`src/rtl/rf_arb_pkg.sv`:
```
// Shared types and default sizing for the register-file write arbiter.
// The index width is fixed at 5 bits for a 32-entry register file.
package rf_arb_pkg;

    localparam int XLEN         = 32;
    localparam int NREG         = 32;
    localparam int STARVE_LIMIT = 3;

    typedef logic [4:0]      reg_idx_t;
    typedef logic [XLEN-1:0] word_t;

    typedef struct packed {
        logic     valid;
        reg_idx_t rd;
        word_t    data;
    } wr_req_t;

    // x0 is hardwired to zero, so writes to it and busy tracking for it are suppressed.
    function automatic logic is_zero_reg(input reg_idx_t r);
        return (r == 5'd0);
    endfunction

endpackage

```
`src/rtl/rf_scoreboard.sv`:
```
// Busy scoreboard of outstanding load destinations.
// Provides three lookup ports that see a committing load as already done.
module rf_scoreboard #(
    parameter int NREG = rf_arb_pkg::NREG
) (
    input  logic       clk,
    input  logic       rst,
    input  logic       set_en,
    input  logic [4:0] set_idx,
    input  logic       clr_en,
    input  logic [4:0] clr_idx,
    input  logic [4:0] rs1,
    input  logic [4:0] rs2,
    input  logic [4:0] rd,
    output logic       rs1_busy,
    output logic       rs2_busy,
    output logic       rd_busy
);
    import rf_arb_pkg::*;

    logic [NREG-1:0] busy;
    logic [NREG-1:0] busy_next;

    // The set is applied after the clear so a same-index reissue stays busy.
    always_comb begin
        busy_next = busy;
        if (clr_en) begin
            busy_next[clr_idx] = 1'b0;
        end
        if (set_en && !is_zero_reg(set_idx)) begin
            busy_next[set_idx] = 1'b1;
        end
        busy_next[0] = 1'b0;
    end

    always_ff @(posedge clk or posedge rst) begin
        if (rst) begin
            busy <= '0;
        end else begin
            busy <= busy_next;
        end
    end

    // The register file writes on negedge, before decode reads, so bypass the clear.
    always_comb begin
        rs1_busy = busy[rs1] && !(clr_en && (clr_idx == rs1));
        rs2_busy = busy[rs2] && !(clr_en && (clr_idx == rs2));
        rd_busy  = busy[rd]  && !(clr_en && (clr_idx == rd));
    end

endmodule

```
`src/rtl/rf_write_arbiter.sv`:
```
// Arbitrates the single register-file write port between pipeline writeback
// and a one-entry load-return hold register, with a starvation guard for loads.
module rf_write_arbiter #(
    parameter int XLEN         = rf_arb_pkg::XLEN,
    parameter int NREG         = rf_arb_pkg::NREG,
    parameter int STARVE_LIMIT = rf_arb_pkg::STARVE_LIMIT
) (
    input  logic            clk,
    input  logic            rst,
    input  logic            wb_valid,
    input  logic [4:0]      wb_rd,
    input  logic [XLEN-1:0] wb_data,
    output logic            wb_ready,
    input  logic            lsu_valid,
    input  logic [4:0]      lsu_rd,
    input  logic [XLEN-1:0] lsu_data,
    output logic            lsu_ready,
    input  logic            ld_issue,
    input  logic [4:0]      ld_rd,
    input  logic [4:0]      rs1,
    input  logic [4:0]      rs2,
    input  logic [4:0]      rd,
    output logic            rs1_busy,
    output logic            rs2_busy,
    output logic            rd_busy,
    output logic            rf_we,
    output logic [4:0]      rf_wreg,
    output logic [XLEN-1:0] rf_wdata
);
    import rf_arb_pkg::*;

    localparam int               CNT_W   = $clog2(STARVE_LIMIT + 1);
    localparam logic [CNT_W-1:0] CNT_MAX = CNT_W'(STARVE_LIMIT);

    logic             hold_valid;
    logic [4:0]       hold_rd;
    logic [XLEN-1:0]  hold_data;
    logic [CNT_W-1:0] starve_cnt;

    logic             force_hold;
    logic             hold_commit;
    logic             wb_commit;
    logic             lsu_accept;
    logic [4:0]       sel_rd;
    logic [XLEN-1:0]  sel_data;

    // Pipeline has priority until the held load has lost STARVE_LIMIT times in a row.
    always_comb begin
        force_hold  = hold_valid && (starve_cnt == CNT_MAX);
        hold_commit = hold_valid && (!wb_valid || force_hold);
        wb_ready    = !rst && !force_hold;
        wb_commit   = wb_valid && wb_ready;
        lsu_ready   = !rst && (!hold_valid || hold_commit);
        lsu_accept  = lsu_valid && lsu_ready;
        sel_rd      = hold_commit ? hold_rd   : wb_rd;
        sel_data    = hold_commit ? hold_data : wb_data;
        rf_we       = !rst && (hold_commit || wb_commit) && !is_zero_reg(sel_rd);
        rf_wreg     = sel_rd;
        rf_wdata    = sel_data;
    end

    // A refill in the commit cycle keeps the hold register occupied back to back.
    always_ff @(posedge clk or posedge rst) begin
        if (rst) begin
            hold_valid <= 1'b0;
            hold_rd    <= '0;
            hold_data  <= '0;
        end else if (lsu_accept) begin
            hold_valid <= 1'b1;
            hold_rd    <= lsu_rd;
            hold_data  <= lsu_data;
        end else if (hold_commit) begin
            hold_valid <= 1'b0;
        end
    end

    always_ff @(posedge clk or posedge rst) begin
        if (rst) begin
            starve_cnt <= '0;
        end else if (!hold_valid || hold_commit) begin
            starve_cnt <= '0;
        end else if (starve_cnt != CNT_MAX) begin
            starve_cnt <= starve_cnt + 1'b1;
        end
    end

    rf_scoreboard #(
        .NREG(NREG)
    ) u_scoreboard (
        .clk     (clk),
        .rst     (rst),
        .set_en  (ld_issue),
        .set_idx (ld_rd),
        .clr_en  (hold_commit),
        .clr_idx (hold_rd),
        .rs1     (rs1),
        .rs2     (rs2),
        .rd      (rd),
        .rs1_busy(rs1_busy),
        .rs2_busy(rs2_busy),
        .rd_busy (rd_busy)
    );

endmodule
```
`config.mk`:
```
export PLATFORM = asap7
export DESIGN_NAME = rf_write_arbiter
export DESIGN_NICKNAME = d
export VERILOG_FILES = /design/src/rtl/rf_arb_pkg.sv /design/src/rtl/rf_scoreboard.sv /design/src/rtl/rf_write_arbiter.sv
export SDC_FILE = /design/constraint.sdc
export NUM_CORES = 1
export LEC_CHECK = 0
export BUFFER_PORTS_ARGS = -buffer_cell BUFx2_ASAP7_75t_R
export CAP_MARGIN = 20
export CORE_UTILIZATION = 50
export CORNER = BC
export DETAILED_ROUTE_END_ITERATION = 10
export GPL_ROUTABILITY_DRIVEN = 0
export PLACE_DENSITY_LB_ADDON = 0.1
export SYNTH_ARGS = -nofsm -noshare
export SYNTH_HDL_FRONTEND = slang
export SYNTH_HIERARCHICAL = 1
export SYNTH_MINIMUM_KEEP_SIZE = 0
export SYNTH_SLANG_ARGS = --single-unit
```
`constraint.sdc`:
```
# times in ps, capacitances in fF
create_clock -name clk -period 307 [get_ports clk]
set_clock_uncertainty 10 [all_clocks]
set_input_delay 92.1 -clock clk [delete_from_list [all_inputs] [get_ports clk]]
set_output_delay 92.1 -clock clk [all_outputs]
set_load 5 [all_outputs]
```
==> results of run 1 <==
## power by group
part,leakage (nW),internal (mW),switching (mW),total (mW)
Clock,1.37,0.129,0.122,0.251
Sequential,8.85,0.432,0.105,0.537
Combinational,52.2,0.351,0.292,0.643
## sequential cells by signal (all words and copies together), names as in the netlist
register	cells
hold_data	32
u_scoreboard/busy	31
hold_rd	5
starve_cnt	2
hold_valid	1
## worst max path at each step
stage                      start       end  slack [ps]  depth (start not counted)
after floorplan           rs1[0]  rs1_busy         -20                          7
after global placement    rs1[0]  rs1_busy         -55                          9
after detailed placement  rs1[0]  rs1_busy         -56                          9
after CTS                 rs1[0]  rs1_busy         -42                          9
after global routing      rs1[0]  rs1_busy         -45                          9
final                     rs1[0]  rs1_busy         -43                          9
## per-layer routing
layer | part of all wire [%] | vias up | wire, um
M1 | - | 2428 | -
M2 | 33 | 3511 | 645
M3 | 49 | 491 | 953
M4 | 12 | 112 | 239
M5 | 6.1 | 0 | 120
M6 | 0 | 0 | 0
M7 | 0 | - | 0
## final cells by class
cell class	instances	area (sq um)	area share [%]
clock buffers	14	1.60	1.56
well taps	90	2.62	2.56
flip-flops and latches	71	26.9	26.2
repair buffers	212	22.7	22.1
clock inverters	2	0.146	0.142
inverters	54	2.54	2.47
tie cells	71	3.11	3.02
multi-input cells	418	43.0	41.9
## kinds of logic (layout without fill, tap and decap cells)
logic type / count (synthesis) / after routing
xor gates and xnor gates: 11 / 11
buffers and inverters: 92 / 282
other: 2 / 71
DFF: 71 / 71
AOI/OAI and AO/OA: 210 / 210
and+or+nand+nor: 197 / 197
## cell usage in the layout (no fill, tap or decap)
| master | count |
|---|---|
| BUFx2 | 97 |
| NAND2x1 | 84 |
| DFFASRHQNx1 | 71 |
| TIEHIx1 | 71 |
| AO21x1 | 67 |
| BUFx3 | 65 |
| OA21x2 | 53 |
| INVx1 | 47 |
| OA211x2 | 42 |
| OR3x1 | 39 |
| NOR2x2 | 30 |
| BUFx6f | 28 |
| OAI21x1 | 24 |
| BUFx12f | 22 |
| AND3x1 | 21 |
| XOR2x2 | 11 |
| AO21x2 | 10 |
| AOI21x1 | 9 |
| BUFx4 | 9 |
| AND2x2 | 8 |
| NOR2x1 | 6 |
| INVx2 | 5 |
| INVx3 | 3 |
| BUFx4f | 3 |
| AND4x1 | 3 |
| AO22x1 | 3 |
| BUFx12 | 2 |
| OR4x1 | 2 |
| AND3x4 | 2 |
| AO211x2 | 1 |
| OR2x6 | 1 |
| INVx6 | 1 |
| OR5x1 | 1 |
| AOI221x1 | 1 |
## worst register-to-register path, stage by stage, from the launching register on
cell and delay (ps):
DFFASRHQNx1 44, OA21x2 23, OR2x6 23, INVx6 9, BUFx12f 14, BUFx3 15, AND3x1 39, AOI21x1 16
AO21x1 18
## what timing repair did
item,in CTS,in global routing
setup buffers,7,2
endpoints found under the setup margin,41,41
resized for setup,165,13
cloned,14,0
pin swaps,19,15
==> reports/results.ini, run 1 <==
[outcome]
status = finished, violations left
violations = setup timing

[worst_setup_path]
cp_common_cell = OA211x2
worstSetupPathType = input port to output pin
r2r_slack_ps = 93
path_cells = BUFx12f, BUFx12f, INVx3, OA211x2, OR3x1, OA211x2, AO21x1, OA211x2, BUFx6f
critPathSlowestCell = OA211x2
crit_path_max_incr_delay_ps = 25
worstPathRequired_ps = 205
rr_startpoint = starve_cnt[1]$_DFF_PP0_
critPathCaptureType = output pin
worst-path-max-fanout = 7
start_kind = input port
crit_arrival_ps = 248
cp_top_family = compound AO/OA/AOI/OAI gates
reg2regPathDepth = 8
path_buf_inv = 4
reg2reg_to = u_scoreboard/busy[23]$_DFF_PP0_

[floorplan]
rows = 45
die_area_sq_um = 203
die_h_um = 14.2
core_sq_um = 148
initial_core_util_pct = 50.5
die_w_um = 14.2
ios = 142

[yosys]
yosys_warnings = 33
synth_area_per_cell_sq_um = 0.129
yosysUniqueCellTypes = 30
syn-cell-area_sq_um = 74.9
synth_adder_area_share_pct = 0
synth_ff_type = DFFASRHQNx1
syn_inst = 583
synth_xor_xnor_area_share_pct = 2.35
synth_comb_area_leader = compound AO/OA/AOI/OAI gates
synth_top_area_share_pct = 35.9
yosysMostFrequentCell = NAND2x1
ys_top_cells_by_count = NAND2x1, DFFASRHQNx1, AO21x1
synth_compound_area_share_pct = 29.2
ys_seq_area_share_pct = 35.9
ys_ff_latch = 71
ys_top_cells_by_area = DFFASRHQNx1, NAND2x1, AO21x1
synth.largest_area_cell = DFFASRHQNx1
synth-simple-area-share_pct = 23.1
async_reset_ff_share_pct = 100

[power]
powerDensity_mw_per_mm2 = 13900
total_power_mw = 1.43
p_leak_nw = 62.5
ir_drop_v = 0.00435

[placement]
dp_hpwl_um = 1460
place_ws_ps = -55.6
portBuffers = 141
place_area_sq_um = 91.9
dp.cells = 895

[clock_network]
ctsHoldBuffers = 0
htreeDepth = 3
clkLatencyLatePin_ps = 47
numCtsBuffers = 9
clockBufferDepth = 2
path_clk_slew_ps = 16
clock-sinks = 71
cts-root-buf = BUFx4
cts_tree = done

[sta]
worst_slew_pin_slew_ps = 82.8
slew_headroom_pct = 74.1
slew_viol_final = 0
hold_ws_ps = 37.2
setup_viol = 41
rsz0062_at_grt = true
max_freq_mhz = 2850
finalCritPeriodShare_pct = 114
layout_setup_ws_ps = -43.3
finalSetupTns_ps = -710
period_minus_slack_ps = 350
final-hold-violation-count = 0

[detailed_routing]
drtIter0Drc = 149
vias = 6542
ant_nets = 0
drcViolationCount = 0
via_per_inst = 7.02
wl_um = 1960
drt-pass1-iter-count = 4
routedWlPerCell_um = 2.10

[global_routing]
grt_pass1_wl_um = 3020
globalRoutem2Util_pct = 25.9
grt_usage_pct = 11.9
grt_pass1_vias = 6329
overflow = 0
grt_use_m4_pct = 3.61
top_usage_layer = M2
grt_use_m3_pct = 24.6
grt_max_degree = 32

[final_layout]
layout.cells.non_filler = 932
drive_above_1_share_pct = 46.7
areaGrowthSynthToFinish_pct = 37.1
fillers = 759
num_antenna_cells = 0
final_util_pct = 69.3
fin_area_sq_um = 103
num-nets-final = 936

[min_path]
whs_path_depth = 2
worst_hold_path_type = flop to flop
worstHoldStart = u_scoreboard/busy[5]$_DFF_PP0_
min_to = u_scoreboard/busy[5]$_DFF_PP0_

[flow_run]
drv_cap = 0

(Power assumes the default switching activity.)
==> run 2, diff against run 1 <==
- SYNTH_HIERARCHICAL: 1 -> unset
- SYNTH_MINIMUM_KEEP_SIZE: 0 -> unset
==> run 2 against run 1 <==
  * The flow still finishes with violations (setup timing)
  * Wire length is 2.7% lower
  * Via count is 2.9% lower
  * Critical path depth down 1
  * Combinational power shrank 1%
  * Power is 3.5% higher
  * Synthesized area is 2.7% lower
  * Utilization rose by 0.68 points
  * Synthesized cell count fell by 2.2%
  * Hold slack got worse by 7.3 ps
  * Clock-buffer cell count increased by 1
  * Highest routed layer unchanged
==> reports/results.ini, run 2 <==
[outcome]
status = finished, violations left
violations = setup timing

[worst_setup_path]
path_cells = BUFx6f, BUFx6f, OA211x2, AO21x1, OA211x2, OR3x1, AND3x4, BUFx6f
start_kind = input port
critPathCaptureType = output pin
worstSetupPathType = input port to output pin
cp_top_family = compound AO/OA/AOI/OAI gates
cp_common_cell = BUFx6f
reg2regPathDepth = 7  ; -1
r2r_slack_ps = 81  ; -12 ps
reg2reg_to = hold_data[18]$_DFFE_PP0P_
rr_startpoint = hold_valid$_DFFE_PP0P_
worst-path-max-fanout = 12  ; +5
critPathSlowestCell = OA211x2
path_buf_inv = 3  ; -1
worstPathRequired_ps = 205  ; about the same
crit_arrival_ps = 243  ; -5 ps
crit_path_max_incr_delay_ps = 27  ; about the same

[final_layout]
largest_reg_flops = 32  ; unchanged
top_regs = hold_data: 32 flops, u_scoreboard.busy: 31 flops, hold_rd: 5 flops
areaGrowthSynthToFinish_pct = 37.3
num_antenna_cells = 0  ; unchanged
fin_area_sq_um = 100  ; -2.6%
multi_input_area_sq_um = 42.8  ; -0.51%
fillers = 773  ; +1.8%
largest-register = hold_data
seqCellArea_sq_um = 26.9  ; unchanged
mostFrequentLayoutCell = BUFx2
drive_above_1_share_pct = 45.8  ; -0.85 points
num-nets-final = 921  ; -1.6%
final_cell_mix = BUFx2, NAND2x1, AO21x1

[yosys]
async_reset_ff_share_pct = 100  ; unchanged
yosys_warnings = 1  ; -97%
synth_ff_type = DFFASRHQNx1
ys_seq_area_share_pct = 36.9  ; +1.0 points
ys_top_cells_by_count = NAND2x1, AO21x1, DFFASRHQNx1
synth_area_per_cell_sq_um = 0.128  ; -0.51%
ys_ff_latch = 71  ; unchanged
syn_inst = 570  ; -2.2%
ys_top_cells_by_area = DFFASRHQNx1, NAND2x1, AO21x1
syn-cell-area_sq_um = 72.9  ; -2.7%
synth_top_area_share_pct = 36.9  ; +1.0 points
yosysMostFrequentCell = NAND2x1
yosysUniqueCellTypes = 27  ; -10%
synth.largest_area_cell = DFFASRHQNx1

[sta]
finalCritPeriodShare_pct = 112  ; -1.7 points
worst_slew_pin_slew_ps = 203  ; +120 ps
period_minus_slack_ps = 345  ; -5.12 ps
slew_viol_final = 0  ; unchanged
finalSetupTns_ps = -1056  ; -347 ps
max_freq_mhz = 2900  ; +1.5%
setup_viol = 38  ; -7.3%
rsz0062_at_grt = true
layout_setup_ws_ps = -38.2  ; +5.12 ps
slew_headroom_pct = 36.7  ; -37 points
final-hold-violation-count = 0  ; unchanged

[floorplan]
rows = 44  ; -2.2%
ios = 142  ; unchanged
die_area_sq_um = 198  ; -2.3%
initial_core_util_pct = 50.9  ; +0.42 points
core_sq_um = 143  ; -3.5%
die_w_um = 14.1  ; -1.2%
die_h_um = 14.1  ; -1.2%

[clock_network]
path_clk_slew_ps = 17  ; about the same
clock-sinks = 71  ; unchanged
ctsHoldBuffers = 0  ; unchanged
cts-root-buf = BUFx4
clkLatencyLatePin_ps = 47  ; about the same
cts_tree = done
clockBufferDepth = 2  ; unchanged
htreeDepth = 3  ; unchanged
numCtsBuffers = 9  ; unchanged

[power]
ir_drop_v = 0.00354  ; -19%
p_leak_nw = 59.5  ; -4.7%
powerDensity_mw_per_mm2 = 14800  ; +6.2%

[detailed_routing]
wl_um = 1910  ; -2.7%
drtIter0Drc = 155  ; +4.0%
ant_nets = 0  ; unchanged
routedWlPerCell_um = 2.08  ; -0.85%
vias = 6351  ; -2.9%
drcViolationCount = 0  ; unchanged
via_per_inst = 6.94  ; -1.1%
drt-pass1-iter-count = 4  ; unchanged

[placement]
dp_hpwl_um = 1440  ; -1.7%
place_area_sq_um = 90.9  ; -1.1%
portBuffers = 141  ; unchanged

[min_path]
worst_hold_path_type = flop to flop
worstHoldStart = u_scoreboard.busy[1]$_DFF_PP0_
whs_path_depth = 1  ; -1
min_to = u_scoreboard.busy[1]$_DFF_PP0_

[flow_run]
drv_cap = 0  ; unchanged

[global_routing]
grt_pass1_wl_um = 2940  ; -2.7%
overflow = 0  ; unchanged
grt_pass1_vias = 6137  ; -3.0%
grt_usage_pct = 11.7  ; -0.20 points
grt_max_degree = 67  ; +110%

[run 2: cell count changes in the layout (fill, tap and decap cells not counted), sizes merged, moves of 4 or more]
cell   previous run  this run
XOR2             11         0
OAI21            24        12
XNOR2             0        15
AO21             77        73
AOI21             9        16
BUF             226       222
INV              56        47
AND4              3         7
[run 2: metal layers]
metal	track usage [%]	routed length (um)	up-vias
M7	0	0	-
M6	0	0	0
M5	4.65	104	0
M4	4.63	192	93
M3	24.5	974	465
M2	23.7	635	3396
M1	-	-	2397
[run 2: report_power, final]
group          internal [mW]  switching [mW]
registers              0.442           0.118
clock network          0.163           0.122
logic                  0.350           0.286
[run 2: timing repair]
action	4_1_cts	5_1_grt
setup buffers	8	3
pin swaps	17	5
endpoints found under the setup margin	38	38
gates cloned	7	2
gates resized for setup	123	29
[run 2: worst max path at each step]
stage | from | end | cells past startpoint
global placement | rd[0] | rd_busy | 10
detailed placement | rd[0] | rd_busy | 10
floorplan | rd[0] | rd_busy | 7
finish | rd[0] | rd_busy | 8
CTS | u_scoreboard.busy[6]$_DFF_PP0_ | rs2_busy | 7
global route | starve_cnt[1]$_DFF_PP0_ | rf_we | 7
[run 2: per-stage QoR]
stage | utilization (%) | hold WS, ps | std cells | power (mW) | setup WS (ps)
after detailed placement | 63.5 | 29.0 | 882 | 1.14 | -54.1
final | 70.0 | 29.9 | 915 | 1.48 | -38.2
after CTS | 69.0 | 29.5 | 913 | 1.46 | -35.8
after global placement | 63.5 | 29.1 | 882 | 1.13 | -52.5
after global routing | 70.0 | 31.0 | 915 | 1.52 | -45.0
after floorplan | - | 27.6 | 640 | 1.01 | -15.3
[run 2: kinds of logic after synthesis]
family	synth area share, %
buffers and inverters	6.84
AOI/OAI and AO/OA	28.5
xor gates and xnor gates	3.30
other	0.0600
and+or+nand+nor	24.4
DFF	36.9
[run 2: layout make-up]
type                    count  area share, %
clock buffers              15           1.98
clock inverters             1         0.0728
inverters                  46           2.07
multi-input cells         416           42.8
flip-flops and latches     71           26.9
well taps                  88           2.56
tie cells                  71           3.10
repair buffers            207           20.5
